<file path="src/rtl/gate_pkg.sv">
// Shared definitions for the gate_scan register block: register offsets,
// CTRL/ERR bit positions and the scan engine state encoding.
package gate_pkg;

  localparam logic [2:0] REG_CTRL     = 3'd0;
  localparam logic [2:0] REG_ERR      = 3'd1;
  localparam logic [2:0] REG_GATE     = 3'd2;
  localparam logic [2:0] REG_MASK_LO  = 3'd3;
  localparam logic [2:0] REG_MASK_HI  = 3'd4;
  localparam logic [2:0] REG_DWELL_LO = 3'd5;
  localparam logic [2:0] REG_DWELL_HI = 3'd6;
  localparam logic [2:0] REG_STATUS   = 3'd7;

  localparam int CTRL_SRST     = 0;
  localparam int CTRL_SCAN_EN  = 1;
  localparam int CTRL_ONE_SHOT = 2;

  localparam int ERR_RANGE  = 0;
  localparam int ERR_LOCKED = 1;
  localparam int ERR_EMPTY  = 2;
  localparam int ERR_BUSY   = 3;
  localparam int ERR_BITS   = 4;

  typedef enum logic [1:0] {
    ST_IDLE  = 2'd0,
    ST_SEEK  = 2'd1,
    ST_DWELL = 2'd2
  } scan_state_e;

endpackage

</file>
<file path="src/rtl/gate_led_dec.sv">
// Registered one-hot decoder from gate number to LED bank; bit i lights for
// gate i+1, gate 0 lights nothing.
module gate_led_dec
  import gate_pkg::*;
#(
  parameter int N_GATES   = 10,
  parameter int OUT_WIDTH = $clog2(N_GATES + 1)
) (
  input  logic                 clk,
  input  logic                 res,
  input  logic                 clr,
  input  logic [OUT_WIDTH-1:0] gate,
  output logic [N_GATES-1:0]   leds
);

  logic [N_GATES-1:0] onehot_s;
  logic [N_GATES-1:0] leds_r;

  // Decode the gate number into its one-hot LED pattern
  always_comb begin
    onehot_s = '0;
    for (int i = 0; i < N_GATES; i++) begin
      if (gate == OUT_WIDTH'(i + 1)) begin
        onehot_s[i] = 1'b1;
      end else begin
        onehot_s[i] = 1'b0;
      end
    end
  end

  // LED output register
  always_ff @(posedge clk or negedge res) begin
    if (!res) begin
      leds_r <= '0;
    end else if (clr) begin
      leds_r <= '0;
    end else begin
      leds_r <= onehot_s;
    end
  end

  assign leds = leds_r;

endmodule

</file>
<file path="src/rtl/gate_scan.sv">
// Register-mapped gate selector with key lockouts and an optional scan engine.
// Define GATE_SCAN_AUTO_EN to build the scan FSM with its MASK/DWELL registers.
module gate_scan
  import gate_pkg::*;
#(
  parameter int                    DATA_WIDTH  = 8,
  parameter logic [DATA_WIDTH-1:0] BASE_ADDR   = 8'h20,
  parameter int                    N_GATES     = 10,
  parameter int                    OUT_WIDTH   = $clog2(N_GATES + 1),
  parameter int                    DWELL_WIDTH = 16
) (
  input  logic                  clk,
  input  logic                  res,
  input  logic [DATA_WIDTH-1:0] addr,
  input  logic [DATA_WIDTH-1:0] data_in,
  input  logic                  we,
  input  logic                  init,
  output logic [DATA_WIDTH-1:0] data_out,
  input  logic [N_GATES-1:0]    keys,
  output logic [OUT_WIDTH-1:0]  out,
  output logic [N_GATES-1:0]    leds,
  output logic                  scan_active,
  output logic                  gate_strobe
);

  localparam int                    WIDE     = 2 * DATA_WIDTH;
  localparam logic [DATA_WIDTH-1:0] MAX_GATE = DATA_WIDTH'(N_GATES);

  if (N_GATES < 1 || N_GATES > WIDE || DWELL_WIDTH < 1 || DWELL_WIDTH > WIDE) begin : g_bad_cfg
    $error("gate_scan: N_GATES or DWELL_WIDTH out of range");
  end

  // Returns vec[gate-1], or 0 for gate numbers outside 1..N_GATES
  function automatic logic bit_at(input logic [N_GATES-1:0] vec, input int gate);
    logic r;
    r = 1'b0;
    for (int i = 0; i < N_GATES; i++) begin
      if (gate == i + 1) begin
        r = vec[i];
      end else begin
        r = r;
      end
    end
    return r;
  endfunction

  logic [N_GATES-1:0]    keys_meta_r, keys_sync_r;
  logic [ERR_BITS-1:0]   err_r, err_next_s, err_gate_s, err_scan_s, w1c_s;
  logic [OUT_WIDTH-1:0]  gate_r, gate_next_s, out_r, out_next_s;
  logic [DATA_WIDTH-1:0] data_out_r, rdata_s, off_s, ctrl_rd_s;
  logic [WIDE-1:0]       mask_rd_s, dwell_rd_s;
  logic                  strobe_r, busy_s, clear_s, mapped_s;
  logic                  wr_ctrl_s, wr_err_s, wr_gate_s;
  logic [2:0]            reg_s;

  assign off_s     = addr - BASE_ADDR;
  assign mapped_s  = off_s < DATA_WIDTH'(8);
  assign reg_s     = off_s[2:0];
  assign wr_ctrl_s = we & mapped_s & (reg_s == REG_CTRL);
  assign wr_err_s  = we & mapped_s & (reg_s == REG_ERR);
  assign wr_gate_s = we & mapped_s & (reg_s == REG_GATE);
  assign clear_s   = init | (wr_ctrl_s & data_in[CTRL_SRST]);
  assign w1c_s     = wr_err_s ? data_in[ERR_BITS-1:0] : '0;

  // Key synchroniser; resets to all-locked so nothing is granted before real key levels arrive
  always_ff @(posedge clk or negedge res) begin
    if (!res) begin
      keys_meta_r <= '1;
      keys_sync_r <= '1;
    end else begin
      keys_meta_r <= keys;
      keys_sync_r <= keys_meta_r;
    end
  end

  // Manual GATE write: range and lockout checks, rejected while scanning
  always_comb begin
    gate_next_s = gate_r;
    err_gate_s  = '0;
    if (wr_gate_s) begin
      if (busy_s) begin
        err_gate_s[ERR_BUSY] = 1'b1;
      end else if (data_in > MAX_GATE) begin
        gate_next_s           = '0;
        err_gate_s[ERR_RANGE] = 1'b1;
      end else if (bit_at(keys_sync_r, int'(data_in))) begin
        gate_next_s            = '0;
        err_gate_s[ERR_LOCKED] = 1'b1;
      end else begin
        gate_next_s = OUT_WIDTH'(data_in);
      end
    end else begin
      gate_next_s = gate_r;
    end
  end

  assign err_next_s = (err_r & ~w1c_s) | err_gate_s | err_scan_s;

`ifdef GATE_SCAN_AUTO_EN
  localparam logic [WIDE-1:0]      ONES        = {WIDE{1'b1}};
  localparam logic [WIDE-1:0]      MASK_VALID  = ONES >> (WIDE - N_GATES);
  localparam logic [WIDE-1:0]      DWELL_VALID = ONES >> (WIDE - DWELL_WIDTH);
  localparam logic [OUT_WIDTH-1:0] LAST_GATE   = OUT_WIDTH'(N_GATES);

  scan_state_e            state_r, state_next_s;
  logic                   scan_en_r, scan_en_next_s, one_shot_r, active_r, scan_stop_s;
  logic [WIDE-1:0]        mask_r, dwell_r;
  logic [OUT_WIDTH-1:0]   cand_r, cand_next_s, tried_r, tried_next_s, out_scan_s;
  logic [DWELL_WIDTH-1:0] cnt_r, cnt_next_s, dwell_len_s;
  logic                   hit_s, exhaust_s, cand_last_s, out_last_s, leave_dwell_s;
  logic                   wr_mask_lo_s, wr_mask_hi_s, wr_dwell_lo_s, wr_dwell_hi_s;

  assign wr_mask_lo_s  = we & mapped_s & (reg_s == REG_MASK_LO);
  assign wr_mask_hi_s  = we & mapped_s & (reg_s == REG_MASK_HI);
  assign wr_dwell_lo_s = we & mapped_s & (reg_s == REG_DWELL_LO);
  assign wr_dwell_hi_s = we & mapped_s & (reg_s == REG_DWELL_HI);

  assign dwell_len_s   = (dwell_r[DWELL_WIDTH-1:0] == '0) ? DWELL_WIDTH'(1) : dwell_r[DWELL_WIDTH-1:0];
  assign hit_s         = bit_at(mask_r[N_GATES-1:0], int'(cand_r)) & ~bit_at(keys_sync_r, int'(cand_r));
  assign exhaust_s     = tried_r == OUT_WIDTH'(N_GATES - 1);
  assign cand_last_s   = cand_r == LAST_GATE;
  assign out_last_s    = out_r == LAST_GATE;
  assign leave_dwell_s = bit_at(keys_sync_r, int'(out_r)) | (cnt_r <= DWELL_WIDTH'(1));
  assign busy_s        = state_r != ST_IDLE;

  // Scan FSM state register
  always_ff @(posedge clk or negedge res) begin
    if (!res) begin
      state_r <= ST_IDLE;
    end else if (clear_s) begin
      state_r <= ST_IDLE;
    end else begin
      state_r <= state_next_s;
    end
  end

  // Scan FSM next-state logic
  always_comb begin
    state_next_s = state_r;
    case (state_r)
      ST_IDLE: begin
        if (scan_en_r) state_next_s = ST_SEEK;
        else           state_next_s = ST_IDLE;
      end
      ST_SEEK: begin
        if (!scan_en_r)                                 state_next_s = ST_IDLE;
        else if (hit_s)                                 state_next_s = ST_DWELL;
        else if (exhaust_s || (cand_last_s && one_shot_r)) state_next_s = ST_IDLE;
        else                                            state_next_s = ST_SEEK;
      end
      ST_DWELL: begin
        if (!scan_en_r)                         state_next_s = ST_IDLE;
        else if (!leave_dwell_s)                state_next_s = ST_DWELL;
        else if (out_last_s && one_shot_r)      state_next_s = ST_IDLE;
        else                                    state_next_s = ST_SEEK;
      end
      default: state_next_s = ST_IDLE;
    endcase
  end

  // Scan FSM outputs: candidate walk, dwell countdown, hardware stop and empty error
  always_comb begin
    cand_next_s  = cand_r;
    tried_next_s = tried_r;
    cnt_next_s   = cnt_r;
    out_scan_s   = out_r;
    scan_stop_s  = 1'b0;
    err_scan_s   = '0;
    case (state_r)
      ST_IDLE: begin
        cand_next_s  = OUT_WIDTH'(1);
        tried_next_s = '0;
      end
      ST_SEEK: begin
        if (!scan_en_r) begin
          cand_next_s = cand_r;
        end else if (hit_s) begin
          out_scan_s   = cand_r;
          cnt_next_s   = dwell_len_s;
          tried_next_s = '0;
        end else begin
          err_scan_s[ERR_EMPTY] = exhaust_s;
          scan_stop_s  = exhaust_s | (cand_last_s & one_shot_r);
          cand_next_s  = cand_last_s ? OUT_WIDTH'(1) : cand_r + OUT_WIDTH'(1);
          tried_next_s = tried_r + OUT_WIDTH'(1);
        end
      end
      ST_DWELL: begin
        if (!scan_en_r) begin
          cnt_next_s = cnt_r;
        end else if (leave_dwell_s) begin
          cand_next_s  = out_last_s ? OUT_WIDTH'(1) : out_r + OUT_WIDTH'(1);
          tried_next_s = '0;
          scan_stop_s  = out_last_s & one_shot_r;
        end else begin
          cnt_next_s = cnt_r - DWELL_WIDTH'(1);
        end
      end
      default: begin
        cand_next_s  = OUT_WIDTH'(1);
        tried_next_s = '0;
      end
    endcase
  end

  // A CTRL write in the same cycle as a hardware stop keeps the written scan_en
  assign scan_en_next_s = wr_ctrl_s ? data_in[CTRL_SCAN_EN] : (scan_stop_s ? 1'b0 : scan_en_r);
  assign out_next_s     = (state_next_s == ST_IDLE) ? gate_next_s : out_scan_s;

  // Scan configuration and datapath registers
  always_ff @(posedge clk or negedge res) begin
    if (!res) begin
      scan_en_r  <= 1'b0;
      one_shot_r <= 1'b0;
      active_r   <= 1'b0;
      mask_r     <= '0;
      dwell_r    <= '0;
      cand_r     <= '0;
      tried_r    <= '0;
      cnt_r      <= '0;
    end else if (clear_s) begin
      scan_en_r  <= 1'b0;
      one_shot_r <= 1'b0;
      active_r   <= 1'b0;
      mask_r     <= '0;
      dwell_r    <= '0;
      cand_r     <= '0;
      tried_r    <= '0;
      cnt_r      <= '0;
    end else begin
      scan_en_r  <= scan_en_next_s;
      one_shot_r <= wr_ctrl_s ? data_in[CTRL_ONE_SHOT] : one_shot_r;
      active_r   <= state_next_s != ST_IDLE;
      if (wr_mask_lo_s)      mask_r <= {mask_r[WIDE-1:DATA_WIDTH], data_in} & MASK_VALID;
      else if (wr_mask_hi_s) mask_r <= {data_in, mask_r[DATA_WIDTH-1:0]} & MASK_VALID;
      else                   mask_r <= mask_r;
      if (wr_dwell_lo_s)      dwell_r <= {dwell_r[WIDE-1:DATA_WIDTH], data_in} & DWELL_VALID;
      else if (wr_dwell_hi_s) dwell_r <= {data_in, dwell_r[DATA_WIDTH-1:0]} & DWELL_VALID;
      else                    dwell_r <= dwell_r;
      cand_r  <= cand_next_s;
      tried_r <= tried_next_s;
      cnt_r   <= cnt_next_s;
    end
  end

  assign ctrl_rd_s   = DATA_WIDTH'({one_shot_r, scan_en_r, 1'b0});
  assign mask_rd_s   = mask_r;
  assign dwell_rd_s  = dwell_r;
  assign scan_active = active_r;
`else
  assign busy_s      = 1'b0;
  assign err_scan_s  = '0;
  assign out_next_s  = gate_next_s;
  assign ctrl_rd_s   = '0;
  assign mask_rd_s   = '0;
  assign dwell_rd_s  = '0;
  assign scan_active = 1'b0;
`endif

  // Register read multiplexer
  always_comb begin
    rdata_s = '0;
    if (mapped_s) begin
      case (reg_s)
        REG_CTRL:     rdata_s = ctrl_rd_s;
        REG_ERR:      rdata_s = DATA_WIDTH'(err_r);
        REG_GATE:     rdata_s = DATA_WIDTH'(gate_r);
        REG_MASK_LO:  rdata_s = mask_rd_s[DATA_WIDTH-1:0];
        REG_MASK_HI:  rdata_s = mask_rd_s[WIDE-1:DATA_WIDTH];
        REG_DWELL_LO: rdata_s = dwell_rd_s[DATA_WIDTH-1:0];
        REG_DWELL_HI: rdata_s = dwell_rd_s[WIDE-1:DATA_WIDTH];
        REG_STATUS:   rdata_s = DATA_WIDTH'(out_r);
        default:      rdata_s = '0;
      endcase
    end else begin
      rdata_s = '0;
    end
  end

  // Error, gate, output and read-data registers
  always_ff @(posedge clk or negedge res) begin
    if (!res) begin
      err_r      <= '0;
      gate_r     <= '0;
      out_r      <= '0;
      strobe_r   <= 1'b0;
      data_out_r <= '0;
    end else if (clear_s) begin
      err_r      <= '0;
      gate_r     <= '0;
      out_r      <= '0;
      strobe_r   <= 1'b0;
      data_out_r <= '0;
    end else begin
      err_r      <= err_next_s;
      gate_r     <= gate_next_s;
      out_r      <= out_next_s;
      strobe_r   <= out_next_s != out_r;
      data_out_r <= rdata_s;
    end
  end

  gate_led_dec #(
    .N_GATES   (N_GATES),
    .OUT_WIDTH (OUT_WIDTH)
  ) u_led_dec (
    .clk  (clk),
    .res  (res),
    .clr  (clear_s),
    .gate (out_r),
    .leds (leds)
  );

  assign out         = out_r;
  assign gate_strobe = strobe_r;
  assign data_out    = data_out_r;

endmodule
</file>
<file path="config.mk">
export PLATFORM = ihp-sg13g2
export DESIGN_NAME = gate_scan
export DESIGN_NICKNAME = d
export VERILOG_FILES = /design/src/rtl/gate_pkg.sv /design/src/rtl/gate_led_dec.sv /design/src/rtl/gate_scan.sv
export SDC_FILE = /design/constraint.sdc
export NUM_CORES = 1
export LEC_CHECK = 0
export BUFFER_PORTS_ARGS = -buffer_cell sg13g2_buf_2
export CAP_MARGIN = 20
export CORE_MARGIN = 20
export CORE_UTILIZATION = 50
export DETAILED_ROUTE_END_ITERATION = 7
export PLACE_DENSITY_LB_ADDON = 0.15
export SLEW_MARGIN = 20
export SYNTH_ARGS = -nofsm -noshare
export SYNTH_HDL_FRONTEND = slang
export SYNTH_SLANG_ARGS = --single-unit
</file>
<file path="constraint.sdc">
create_clock -name clk -period 3.2 [get_ports clk]
set_input_delay 0.64 -clock clk [delete_from_list [all_inputs] [get_ports clk]]
set_output_delay 0.64 -clock clk [all_outputs]
set_load 0.005 [all_outputs]
</file>
# ---- Word-level counts from Yosys, hierarchy flattened
# Cells that the tools add are included.
dict set report classes {
  addsub 1
  n_eq_ne 28
  n_reduce_logical 3
  muxes 37
  n_lt_le_gt_ge 2
  bitwise_logic 9
}
# cell count
set op_table {}
lappend op_table {{8-bit by 4-bit equality test with 1-bit output, second input constant} 4}
lappend op_table {{1-bit 2-to-1 mux} 26}
lappend op_table {{8-bit by 5-bit equality test with 1-bit output, second input constant} 3}
lappend op_table {{4-bit 2-to-1 mux} 6}
lappend op_table {{8-bit one-hot mux with 3 select lines} 1}
lappend op_table {{4-bit by 3-bit equality test with 1-bit output, second input constant} 4}
lappend op_table {{8-bit by 3-bit equality test with 1-bit output, second input constant} 2}
lappend op_table {{8-bit 2-to-1 mux} 2}
lappend op_table {{3-bit equality test, second input constant} 4}
lappend op_table {{4-bit equality test, second input constant} 3}
lappend op_table {{10-bit 2-to-1 mux} 1}
lappend op_table {{4-bit by 2-bit equality test with 1-bit output, second input constant} 2}
lappend op_table {{8-bit by 2-bit equality test with 1-bit output, second input constant} 1}
lappend op_table {{8-bit by 4-bit greater-than comparator with 1-bit output, second input constant} 1}
lappend op_table {{8-bit by 4-bit < comparator with 1-bit output, second input constant} 1}
lappend op_table {{8-bit by 6-bit subtractor with 8-bit output, second input constant} 1}
lappend op_table {{3-bit by 2-bit equality test with 1-bit output, second input constant} 2}
lappend op_table {{1-bit bitwise AND} 5}
lappend op_table {{5-bit OR reduction} 1}
lappend op_table {{4-bit bitwise AND} 1}
lappend op_table {{4-bit by 1-bit equality test with 1-bit output, second input constant} 1}
lappend op_table {{4-bit != test} 1}
lappend op_table {{4-bit inverter} 1}
lappend op_table {{4-bit by 2-bit OR with 4-bit output} 1}
lappend op_table {{5 further kinds} 5}
dict set report word_totals {
  out_inout_bits 24
  regBits 47
}

# ---- Longest topological paths before layout
# Gate-level depths: netlist of run 1.
dict set report logic_depth {
  ltp_word 18
  mapped_depth 7
}

# ---- Hierarchy
# A second synthesis of run 1 with hierarchy kept.
dict set report unflattened {
  hier_cells 181
  area_unflattened_um2 3525.0
}
# module seq_area_each_um2 cells_per_inst area_each_um2 n_inst
set modules_own_cells {}
lappend modules_own_cells {gate_scan 1616.6 153 2813.8 1}
lappend modules_own_cells {gate_led_dec 489.9 28 711.2 1}

# ---- Worst setup path after synthesis of run 1
# Ideal clock, no wire load.
dict set report synth_path {
  path_type {input -> register}
  startpoint {input data_in[0]}
  endpoint {register out_r[2] (netlist: out[2])}
  arrival_time_ns 1.554
  setup_slack_ns 1.529
  required_ns 3.083
  setup_time_ns 0.117
  n_path_buf 1
  path_stages 7
  path_cell_list {buf_8 -> mux2_1 -> nor3_1 -> or4_1 -> nand3b_1 -> nor4_2 -> a21o_1}
}
dict set report synth_between {
  elab_chain_len 17
  elab_cells_between_ends 29
  classes_between {order compare (1); eq/ne (10); mux (16); bitwise (2)}
}
# item line_no
set synth_lines {}
lappend synth_lines {{from (decl)} gate_scan.sv:15} ;# input logic [DATA_WIDTH-1:0] data_in,
lappend synth_lines {{8-bit by 2-bit equality test with 1-bit output} gate_scan.sv:38} ;# if (gate == i + 1) begin
lappend synth_lines {{1-bit 2-to-1 mux (10 in series)} gate_scan.sv:38}
lappend synth_lines {{1-bit 2-to-1 mux} gate_scan.sv:83} ;# end else if (data_in > MAX_GATE) begin
lappend synth_lines {{1-bit 2-to-1 mux} gate_scan.sv:80} ;# if (wr_gate_s) begin
lappend synth_lines {{4-bit 2-to-1 mux} gate_scan.sv:86} ;# end else if (bit_at(keys_sync_r, int'(data_in))) begin
lappend synth_lines {{4-bit 2-to-1 mux} gate_scan.sv:83}
lappend synth_lines {{4-bit 2-to-1 mux} gate_scan.sv:80}
lappend synth_lines {{4-bit 2-to-1 mux *} gate_scan.sv:288} ;# end else if (clear_s) begin
lappend synth_lines {{to (signal assigned)} gate_scan.sv:297} ;# out_r <= out_next_s;
lappend synth_lines {{to (decl)} gate_scan.sv:49} ;# logic [OUT_WIDTH-1:0] gate_r, gate_next_s, out_r, out_next_s;
# Every way passes the cells marked *; elsewhere a longest branch is shown, timed or not. The select of a mux whose other input is x is not followed.

# ---- Final worst setup path of run 1
dict set report layout_path {
  startpoint {input data_in[0]}
  endpoint {register out_r[3] (netlist: out[3])}
}
# The elaborated chain is that of the path after synthesis.

==> qor.log, run 1 <==
qor: floorplanning.die_w 123 um
qor: grt.via_count_of_the_first_global_routing_pass 1452
qor: worst_setup_path.reg2reg_setup_slack 1.95 ns
qor: clocking.post_cts_hold_buffer_count 0
qor: clocking.cts-buffers-inserted 9
qor: clocking.htreeDepth 3
qor: power_and_ir_drop.power_total 1.00 mW
qor: clocking.clock_tree.root_cell sg13g2_buf_4
qor: power_and_ir_drop.total_leakage_power 174 nW
qor: finish.multiInputGateArea 1110 sq um
qor: grt.grt_start_max_net_pins 9
qor: sta.fmaxAchievable 0.572 GHz
qor: worst_setup_path.cp-startpoint data_in[0]
qor: synthesis.synth.most_common_cell sg13g2_dfrbpq_1
qor: synthesis.synth_top_cells_by_count 43 x sg13g2_dfrbpq_1, 13 x sg13g2_nor2_1, 12 x sg13g2_inv_1, 12 x sg13g2_nand2_1, 8 x sg13g2_and3_1
qor: sta.post-route-min-period 1.75 ns
qor: floorplanning.rows 21
qor: flow_run.maxCapViolations 0
qor: detailed_routing.via_count 1407
qor: sta.worst_slew_margin_rel 0.770
qor: run_status.status completed
qor: sta.worst_pin_slew 0.576 ns
qor: worst_setup_path.worstPathRequired 3.31 ns
qor: finish.layout-drive-gt1-share 0.262
qor: clocking.cts.path.max_buffers 2
qor: finish.design.final.nets 271
qor: detailed_routing.route.detailed.vias_per_inst 5.77
qor: worst_setup_path.worstPathArrival 1.86 ns
qor: placed_design.place_hpwl 4.84 mm
qor: hold_path.holdPathStages 0
qor: synthesis.syn_area_per_cell 19.6 sq um
qor: synthesis.dominantRegCellSynth sg13g2_dfrbpq_1
qor: sta.final_min_period_over_clock_period 0.547
qor: finish.area.growth.synth_to_final 16.6%
qor: clocking.clock-sinks 43
qor: clocking.postCtsSetupRepairBufs 0
qor: sta.finalHoldViolCount 0
qor: sta.pins_over_their_fanout_limit 0
qor: grt.grt_antenna_before_repair 0
qor: worst_setup_path.crit-reg2reg-capture out[3]
qor: hold_path.min-delay-path-class reg -> reg
qor: finish.ff_latch_area 2110 sq um
qor: clocking.post_cts_resize_count 0
qor: synthesis.top_post_synthesis_cells_by_area sg13g2_dfrbpq_1 61%, sg13g2_and3_1 2.9%, sg13g2_nor2_1 2.7%
qor: floorplanning.die_h 123 um
qor: sta.slew_viol_final 0
qor: sta.finalSetupTns 0 ns
qor: synthesis.count_of_mapped_cells_out_of_synthesis 176
qor: detailed_routing.detail_route.iter0.violations 85
qor: power_and_ir_drop.max-vdd-ir-drop 2.30 mV
qor: sta.timing.clock.skew 0.00285 ns
qor: synthesis.netlist-cell-type-count 34
qor: clocking.cts_tree built
qor: synthesis.mappedNetlistArea 3450 sq um
qor: grt.wire_length_of_the_first_global_routing_pass 9.45 mm
qor: detailed_routing.detail_route.drc_violations 0
qor: power_and_ir_drop.pwr_density_cell 249 nW/um^2
qor: grt.grt_usage 0.0575
qor: detailed_routing.ant_nets 0
qor: clocking.clk-insertion-delay-late 0.23 ns
qor: grt.grt_remaining_overflow 0
qor: synthesis.yosysWarnings 1
qor: placed_design.io_buffer_count 48
qor: floorplanning.initial_core_util 0.527
qor: detailed_routing.wl 6.09 mm
qor: hold_path.min_to keys_sync_r[2]
qor: floorplanning.dieArea 15200 sq um
qor: synthesis.yosysSeqAreaShare 0.610
qor: detailed_routing.drt-wirelength-per-cell 25.0 um
qor: worst_setup_path.worstSetupEndpointType register
qor: worst_setup_path.worst_r2r_path_depth 6
qor: synthesis.postSynthRegisterBits 43
qor: placed_design.placed_cells_incl_taps 230
qor: finish.stdcell_count 244
qor: finish.num_antenna_cells 0
qor: finish.fillCellCount 359
qor: worst_setup_path.path_class in -> reg
qor: sta.finalSetupViolCount 0
qor: floorplanning.boundaryPins 54
qor: worst_setup_path.launching_point_of_the_worst_reg2reg_path keys_sync_r[7]
qor: hold_path.hold_path.startpoint keys_meta_r[2]
qor: floorplanning.fp.coreArea 6550 sq um
qor: worst_setup_path.start_kind input port
qor: worst_setup_path.worst-path-max-fanout 8
qor: detailed_routing.dr.pass1.iters 4
qor: clocking.clk_pin_slew_worst_paths 0.04 ns
qor: synthesis.yosysTopAreaCell sg13g2_dfrbpq_1
qor: sta.grt_setup_unrepaired false
qor: placed_design.globalplace.congestion 0.536
qor: synthesis.synth_top_area_frac 0.610
qor: floorplanning.tap-cell-count 0
## cell families (layout without fill, tap and decap cells)
family	Yosys count	after routing	share of synthesized area
mux	2	2	0.0105
flops	43	43	0.610
xor+xnor	2	2	0.00841
other cells	1	5	0.00210
buf+inv	25	89	0.0652
compound gates	22	22	0.0667
simple gates	81	81	0.237
## routing by layer
metal   GRT usage  up-vias  wire [um]
Metal5          0        -          0
Metal4          0        0        130
Metal3     0.0851       27       2510
Metal2      0.153      619       3450
Metal1          -      761          -
## flip-flops by register name, indices dropped and copies added (netlist names)
register and flops:
data_out 4, err_r 4, out 4, keys_sync_r 10, keys_meta_r 10, gate_strobe 1, u_led_dec.leds 10
## report_power, final
part           switching, mW  total (mW)  internal (mW)
Clock                  0.114       0.221          0.108
Combinational         0.0281      0.0495         0.0213
Sequential           0.00155       0.730          0.728
## critical path, stage by stage
cell	delay (ns)
sg13g2_buf_2	0.07
sg13g2_buf_1	0.15
sg13g2_nand2b_2	0.14
sg13g2_nor4_1	0.04
sg13g2_or4_1	0.24
sg13g2_nand3b_1	0.27
sg13g2_nor4_2	0.16
sg13g2_a21o_1	0.15
## metrics by stage
stage | hold slack (ns) | area, sq um | setup WS [ns] | utilization
detailed placement | 0.184 | 3870 | 1.22 | 0.590
global route | 0.196 | 4020 | 1.40 | 0.614
CTS | 0.196 | 4020 | 1.46 | 0.614
floorplan | 0.184 | 3480 | 1.53 | -
finish | 0.195 | 4020 | 1.45 | 0.614
global placement | 0.184 | 3870 | 1.32 | 0.590
## cell type report
type,count,area share
sequential,43,0.523
timing repair buffer,63,0.135
multi-input combinational,107,0.277
inverter,12,0.0162
clock inverter,5,0.00676
clock buffer,9,0.0325
tie,5,0.00902
## placed cells by master, fill, tap and decap left out, types with 6 or more instances in the layout
cell,netlist,layout
sg13g2_a21o_1,6,6
sg13g2_nor2_1,13,13
sg13g2_buf_4,2,9
sg13g2_nand3b_1,6,6
sg13g2_dfrbpq_1,43,43
sg13g2_nand2_1,12,12
sg13g2_buf_1,7,15
sg13g2_nor4_1,6,6
sg13g2_buf_2,1,48
sg13g2_and3_1,8,8
sg13g2_inv_1,12,17
sg13g2_o21ai_1,7,7
## how the worst max path moves through the flow
stage	endpoint	slack [ns]	cells after the start
finish	out[3]	1.45	8
global route	out[3]	1.40	8
CTS	out[3]	1.46	8
detailed placement	out[3]	1.22	8
global placement	out[3]	1.32	8
floorplan	out[2]	1.53	7
Power figures use the tool's default switching activity.
==> run 2, diff against run 1 <==
--- a/config.mk
+++ b/config.mk
@@ -5,10 +5,11 @@
 export SDC_FILE = /design/constraint.sdc
 export NUM_CORES = 1
 export LEC_CHECK = 0
+export ABC_AREA = 1
 export BUFFER_PORTS_ARGS = -buffer_cell sg13g2_buf_2
 export CAP_MARGIN = 20
 export CORE_MARGIN = 20
-export CORE_UTILIZATION = 50
+export CORE_UTILIZATION = 47
 export DETAILED_ROUTE_END_ITERATION = 7
 export PLACE_DENSITY_LB_ADDON = 0.15
 export SLEW_MARGIN = 20
==> constraint.sdc (replaced) <==
create_clock -name clk -period 1.5 [get_ports clk]
set_input_delay 0.3 -clock clk [delete_from_list [all_inputs] [get_ports clk]]
set_output_delay 0.3 -clock clk [all_outputs]
set_load 0.005 [all_outputs]
==> run 2 against run 1 <==
  * Clock power increased by 120%
  * Critical path type is now reg -> reg
  * Highest routed layer unchanged
  * Non-clock buffer count decreased by 2
  * Critical path depth increased by 5
  * Sequential share of layout area increased by 0.28 points
  * Hold slack got worse by 0.024 ns
==> qor.log, run 2 <==
qor: worst_setup_path.worstSetupEndpointType register
qor: clocking.clk-insertion-delay-late 0.23 ns
qor: clocking.htreeDepth 3
qor: clocking.clock-sinks 43
qor: hold_path.hold_path.startpoint keys[0]
qor: clocking.post_cts_hold_buffer_count 0
qor: power_and_ir_drop.pwr_density_cell 530 nW/um^2
qor: synthesis.yosysTopAreaCell sg13g2_dfrbpq_1
qor: placed_design.globalplace.congestion 0.521
qor: finish.layout_common_cells 49 x sg13g2_buf_2, 43 x sg13g2_dfrbpq_1, 34 x sg13g2_nand2_1, 30 x sg13g2_inv_1
qor: synthesis.postSynthRegisterBits 43
qor: finish.post-route-util 0.604
qor: worst_setup_path.crit_path_top_delay_cell sg13g2_o21ai_1
qor: synthesis.count_of_mapped_cells_out_of_synthesis 187
qor: detailed_routing.drt-wirelength-per-cell 21.0 um
qor: run_status.status completed
qor: placed_design.io_buffer_count 48
qor: synthesis.mappedNetlistArea 3320 sq um
qor: floorplanning.die_h 124 um
qor: sta.worst_pin_slew 0.207 ns
qor: detailed_routing.wl 5.48 mm
qor: power_and_ir_drop.total_leakage_power 182 nW
qor: synthesis.yosysWarnings 1
qor: worst_setup_path.worstPathArrival 1.40 ns
qor: floorplanning.dieArea 15400 sq um
qor: synthesis.dominantRegCellSynth sg13g2_dfrbpq_1
qor: flow_run.maxCapViolations 0
qor: floorplanning.fp.coreArea 6630 sq um
qor: worst_setup_path.worstPathRequired 1.62 ns
qor: finish.stdcell_count 261
qor: finish.layout-drive-gt1-share 0.291
qor: sta.final_min_period_over_clock_period 0.854
qor: floorplanning.boundaryPins 54
qor: detailed_routing.route.detailed.vias_per_inst 5.10
qor: synthesis.syn_area_per_cell 17.8 sq um
qor: hold_path.holdPathStages 2
qor: sta.post-route-min-period 1.28 ns
qor: floorplanning.die_w 124 um
qor: hold_path.min_to keys_meta_r[0]
qor: detailed_routing.via_count 1330
qor: floorplanning.rows 21
qor: detailed_routing.dr.pass1.iters 4
qor: clocking.clock_tree.root_cell sg13g2_buf_4
qor: worst_setup_path.launching_point_of_the_worst_reg2reg_path keys_sync_r[2]
qor: sta.whs 0.171 ns
qor: synthesis.netlist-cell-type-count 24
qor: grt.grt_start_max_net_pins 9
qor: synthesis.synth_top_cells_by_count 43 x sg13g2_dfrbpq_1, 34 x sg13g2_nand2_1, 25 x sg13g2_inv_1
qor: sta.finalHoldViolCount 0
qor: sta.pins_over_their_fanout_limit 0
qor: clocking.cts.path.max_buffers 2
qor: clocking.postCtsSetupRepairBufs 0
qor: detailed_routing.ant_nets 0
qor: sta.finalSetupTns 0 ns
qor: sta.finalSetupViolCount 0
qor: sta.timing.clock.skew 0.00354 ns
qor: worst_setup_path.reg2reg_setup_slack 0.22 ns
qor: finish.mostFrequentLayoutCell sg13g2_buf_2
qor: grt.grt_usage 0.0538
qor: worst_setup_path.crit-reg2reg-capture gate_strobe
qor: placed_design.placed_cells_incl_taps 247
qor: worst_setup_path.worstPathCellList inv_1 > nor2b_1 > nor2_2 > nor2b_1 > nor2_2 > nand3_1 > o21ai_1 > nand2_1 > nand2_1 > nor2b_1 > nand2_2 > nor2b_2 > nor2b_1
qor: synthesis.synth.most_common_cell sg13g2_dfrbpq_1
qor: detailed_routing.detail_route.iter0.violations 39
qor: power_and_ir_drop.max-vdd-ir-drop 6.25 mV
qor: finish.area.growth.synth_to_final 20.5%
qor: clocking.cts_tree built
qor: worst_setup_path.worst-path-max-fanout 4
qor: detailed_routing.detail_route.drc_violations 0
qor: floorplanning.initial_core_util 0.501
qor: finish.num_antenna_cells 0
qor: worst_setup_path.path_class reg -> reg
qor: synthesis.yosysSeqAreaShare 0.634
qor: placed_design.place_hpwl 4.32 mm
qor: worst_setup_path.worst_stage_delay_on_the_critical_path 0.19 ns
qor: sta.grt_setup_unrepaired false
qor: hold_path.min-delay-path-class in -> reg
qor: worst_setup_path.start_kind register
qor: synthesis.synth_top_area_frac 0.634
qor: clocking.post_cts_resize_count 0
qor: sta.slew_viol_final 0
qor: sta.fmaxAchievable 0.780 GHz
qor: sta.worst_slew_margin_rel 0.917
qor: worst_setup_path.worst_r2r_path_depth 13
qor: floorplanning.tap-cell-count 0
qor: finish.design.final.nets 288
qor: worst_setup_path.worst_path_most_repeated_cell sg13g2_nor2b_1
qor: grt.grt_antenna_before_repair 0
qor: clocking.cts-buffers-inserted 9
qor: grt.grt_remaining_overflow 0
qor: finish.fillCellCount 359
qor: synthesis.top_post_synthesis_cells_by_area sg13g2_dfrbpq_1 63%, sg13g2_nand2_1 7.4%, sg13g2_inv_1 4.1%
qor: clocking.clk_pin_slew_worst_paths 0.04 ns
qor: grt.wire_length_of_the_first_global_routing_pass 8.95 mm
qor: grt.via_count_of_the_first_global_routing_pass 1420
run 2: changes by cell type in the layout (fill, tap and decap cells not counted), moves of 6 or more:
cell / before / now
sg13g2_nand3_1: 2 / 12
sg13g2_nor3_1: 5 / 11
sg13g2_nor2_1: 13 / 6
sg13g2_nand2_1: 12 / 34
sg13g2_inv_1: 17 / 30
run 2: layer usage:
| metal | GRT usage | vias to the layer above | wire length [um] |
|---|---|---|---|
| Metal5 | 0 | - | 0 |
| Metal4 | 0 | 0 | 55 |
| Metal3 | 0.0759 | 16 | 2130 |
| Metal2 | 0.149 | 545 | 3300 |
| Metal1 | - | 769 | - |
run 2: metrics by stage:
step           worst slack, ns  instance area (sq um)  total power, mW
2_1_floorplan            0.277                   3350             1.61
3_3_place_gp            0.0437                   3840             1.66
3_5_place_dp          -0.00583                   3840             1.67
4_1_cts                  0.216                   4000             2.14
5_1_grt                  0.107                   4000             2.20
6_report                 0.219                   4000             2.12
run 2: how the worst max path moves through the flow:
| stage | start | endpoint | slack [ns] | cells past startpoint |
|---|---|---|---|---|
| 6_report | keys_sync_r[2] | gate_strobe | 0.22 | 13 |
| 5_1_grt | keys_sync_r[2] | gate_strobe | 0.11 | 13 |
| 4_1_cts | keys_sync_r[2] | gate_strobe | 0.22 | 13 |
| 3_5_place_dp | data_in[0] | gate_strobe | -0.006 | 13 |
| 3_3_place_gp | data_in[0] | gate_strobe | 0.04 | 13 |
| 2_1_floorplan | addr[5] | gate_strobe | 0.28 | 12 |
run 2: where the power goes:
group          switching, mW  internal (mW)  total [mW]
registers            0.00285           1.55        1.56
logic                 0.0515         0.0392      0.0907
clock network          0.246          0.230       0.476
run 2: worst max-delay path, delay by kind of cell (launching register included):
| kind | cells | cell delay (ns) |
|---|---|---|
| compound gates | 1 | 0.19 |
| simple gates | 11 | 0.76 |
| flops | 1 | 0.18 |
| buf+inv | 1 | 0.03 |
run 2: area by class of cell:
cell class / instances / area (sq um) / area share
inverter: 29 / 169 / 0.0422
clock buffer: 9 / 131 / 0.0326
timing repair buffer: 61 / 532 / 0.133
multi-input combinational: 109 / 1000 / 0.250
clock inverter: 5 / 27.2 / 0.00680
sequential: 43 / 2110 / 0.526
tie: 5 / 36.3 / 0.00907
run 2: cell families (layout without fill, tap and decap cells):
group | Yosys count | after routing | share of synthesized area
compound gates | 15 | 15 | 0.0421
simple gates | 94 | 94 | 0.260
other cells | 1 | 5 | 0.00219
buf+inv | 34 | 104 | 0.0617
flops | 43 | 43 | 0.634
==> run 3, diff against run 2 <==
--- a/config.mk
+++ b/config.mk
@@ -5,7 +5,6 @@
 export SDC_FILE = /design/constraint.sdc
 export NUM_CORES = 1
 export LEC_CHECK = 0
-export ABC_AREA = 1
 export BUFFER_PORTS_ARGS = -buffer_cell sg13g2_buf_2
 export CAP_MARGIN = 20
 export CORE_MARGIN = 20
==> run 3 against run 2 <==
  * Global-route usage up 0.11 points
  * Hold slack better by 0.0010 ns
  * Utilization down 0.073 points
  * Power up 0.63%
  * Largest cell class unchanged
  * Highest routed layer unchanged
  * Count of clock-buffer cells in the layout unchanged
  * Cell count down 3.1%
  * Die area up 2.7%
  * Non-clock buffer count up 11
  * Fmax down 9.4%
==> qor.log, run 3 (synthesized netlist as in run 1, its figures left out) <==
qor: flow_run.maxCapViolations 0
qor: sta.final_min_period_over_clock_period 0.943
qor: power_and_ir_drop.pwr_density_cell 522 nW/um^2
qor: grt.grt_usage 0.0549
qor: clocking.clock_tree.root_cell sg13g2_buf_4
qor: detailed_routing.ant_nets 0
qor: placed_design.placed_cells_incl_taps 239
qor: clocking.clock-sinks 43
qor: finish.area.growth.synth_to_final 18.4%
qor: placed_design.globalplace.congestion 0.519
qor: clocking.post_cts_hold_buffer_count 0
qor: clocking.clk-insertion-delay-late 0.23 ns
qor: placed_design.preCtsSetupSlack -0.0918 ns
qor: hold_path.min_to keys_meta_r[1]
qor: grt.grt_start_max_net_pins 9
qor: floorplanning.dieArea 15800 sq um
qor: detailed_routing.wl_metal2 3.43 mm
qor: worst_setup_path.worstPathRequired 1.60 ns
qor: detailed_routing.route.detailed.vias_per_inst 5.68
qor: sta.timing.clock.skew 0.00590 ns
qor: worst_setup_path.crit-reg2reg-capture out[3]
qor: placed_design.io_buffer_count 48
qor: grt.grt_remaining_overflow 0
qor: worst_setup_path.path_class in -> reg
qor: sta.finalSetupViolCount 0
qor: sta.finalHoldViolCount 0
qor: detailed_routing.wl 6.19 mm
qor: finish.layout-drive-gt1-share 0.253
qor: floorplanning.fp.coreArea 6780 sq um
qor: detailed_routing.dr.pass1.iters 4
qor: detailed_routing.detailroute.wirelength.metal3 2.55 mm
qor: clocking.cts-buffers-inserted 9
qor: floorplanning.die_h 126 um
qor: power_and_ir_drop.max-vdd-ir-drop 4.40 mV
qor: worst_setup_path.worst_r2r_path_depth 6
qor: hold_path.hold_path.startpoint keys[1]
qor: worst_setup_path.worstPathArrival 1.52 ns
qor: worst_setup_path.launching_point_of_the_worst_reg2reg_path keys_sync_r[7]
qor: worst_setup_path.worstPathCellList buf_2 > nor2b_1 > nand4_1 > nor2_1 > nand3b_1 > nor4_2 > a21o_1
qor: finish.layout_common_cells 48 x sg13g2_buf_2, 43 x sg13g2_dfrbpq_1, 24 x sg13g2_buf_1, 17 x sg13g2_inv_1, 13 x sg13g2_nor2_1
qor: clocking.clk_pin_slew_worst_paths 0.05 ns
qor: hold_path.min-delay-path-class in -> reg
qor: sta.pins_over_their_fanout_limit 0
qor: worst_setup_path.reg2reg_setup_slack 0.25 ns
qor: finish.stdcell_count 253
qor: sta.worst_slack 0.0852 ns
qor: detailed_routing.detail_route.drc_violations 0
qor: clocking.htreeDepth 3
qor: worst_setup_path.worst-path-max-fanout 5
qor: sta.worst_pin_slew 0.306 ns
qor: grt.wire_length_of_the_first_global_routing_pass 9.42 mm
qor: floorplanning.tap-cell-count 0
qor: finish.fillCellCount 364
qor: floorplanning.initial_core_util 0.509
qor: detailed_routing.drt-wirelength-per-cell 24.5 um
qor: sta.fmaxAchievable 0.707 GHz
qor: sta.post-route-min-period 1.41 ns
qor: sta.slew_viol_final 0
qor: sta.finalSetupTns 0 ns
qor: placed_design.place_hpwl 4.96 mm
qor: run_status.status completed
qor: finish.mostFrequentLayoutCell sg13g2_buf_2
qor: clocking.postCtsSetupRepairBufs 0
qor: worst_setup_path.worstSetupEndpointType register
qor: finish.num_antenna_cells 0
qor: clocking.cts.path.max_buffers 2
qor: clocking.post_cts_resize_count 0
qor: finish.design.final.nets 280
qor: floorplanning.boundaryPins 54
qor: floorplanning.die_w 126 um
qor: finish.ff_latch_area 2110 sq um
qor: worst_setup_path.crit_path_top_delay_cell sg13g2_nand3b_1
qor: sta.worst_slew_margin_rel 0.878
qor: clocking.cts_tree built
qor: worst_setup_path.start_kind input port
qor: finish.multiInputGateArea 1110 sq um
qor: floorplanning.rows 21
qor: hold_path.holdPathStages 2
qor: power_and_ir_drop.total_leakage_power 188 nW
qor: worst_setup_path.worst_stage_delay_on_the_critical_path 0.31 ns
qor: grt.via_count_of_the_first_global_routing_pass 1504
qor: detailed_routing.metal4_wirelength 205 um
qor: sta.grt_setup_unrepaired false
qor: detailed_routing.via_count 1438
qor: detailed_routing.detail_route.iter0.violations 102
qor: grt.grt_antenna_before_repair 0
## run 3: critical path: cells and delay by family
kind                   cells  cell delay (ns)
buffers and inverters      1             0.05
AO/OA/AOI/OAI              1             0.15
AND/OR/NAND/NOR            5             1.01
## run 3: worst max-delay path by stage
stage	startpoint	to	cells after the start
global route	addr[5]	out[3]	7
detailed placement	addr[5]	out[3]	7
floorplan	data_in[0]	out[2]	7
CTS	addr[5]	out[3]	7
finish	addr[5]	out[3]	7
global placement	addr[5]	out[3]	7
## run 3: cell type report
cell class	instances	area share
Tie cell	5	0.00887
Clock buffer	9	0.0319
Timing Repair Buffer	72	0.149
Clock inverter	5	0.00665
Sequential cell	43	0.515
Multi-Input combinational cell	107	0.272
Inverter	12	0.0160
## run 3: stage by stage
stage | instance area (sq um) | hold slack [ns] | util | power, mW
4_1_cts | 4090 | 0.162 | 0.603 | 2.15
2_1_floorplan | 3480 | 0.184 | - | 1.63
5_1_grt | 4090 | 0.153 | 0.603 | 2.20
3_5_place_dp | 3930 | 0.184 | 0.580 | 1.68
6_report | 4090 | 0.172 | 0.603 | 2.14
3_3_place_gp | 3930 | 0.184 | 0.580 | 1.68
## run 3: power breakdown
group / switching [mW] / total [mW] / internal, mW
combinational: 0.0612 / 0.110 / 0.0488
sequential: 0.00319 / 1.56 / 1.55
clock: 0.239 / 0.469 / 0.230
## run 3: metal layers
| layer | up-vias | global-route usage | part of all wire |
|---|---|---|---|
| Metal5 | - | 0 | 0 |
| Metal4 | 0 | 0.000896 | 0.033 |
| Metal3 | 41 | 0.0808 | 0.41 |
| Metal2 | 625 | 0.146 | 0.55 |
| Metal1 | 772 | - | - |
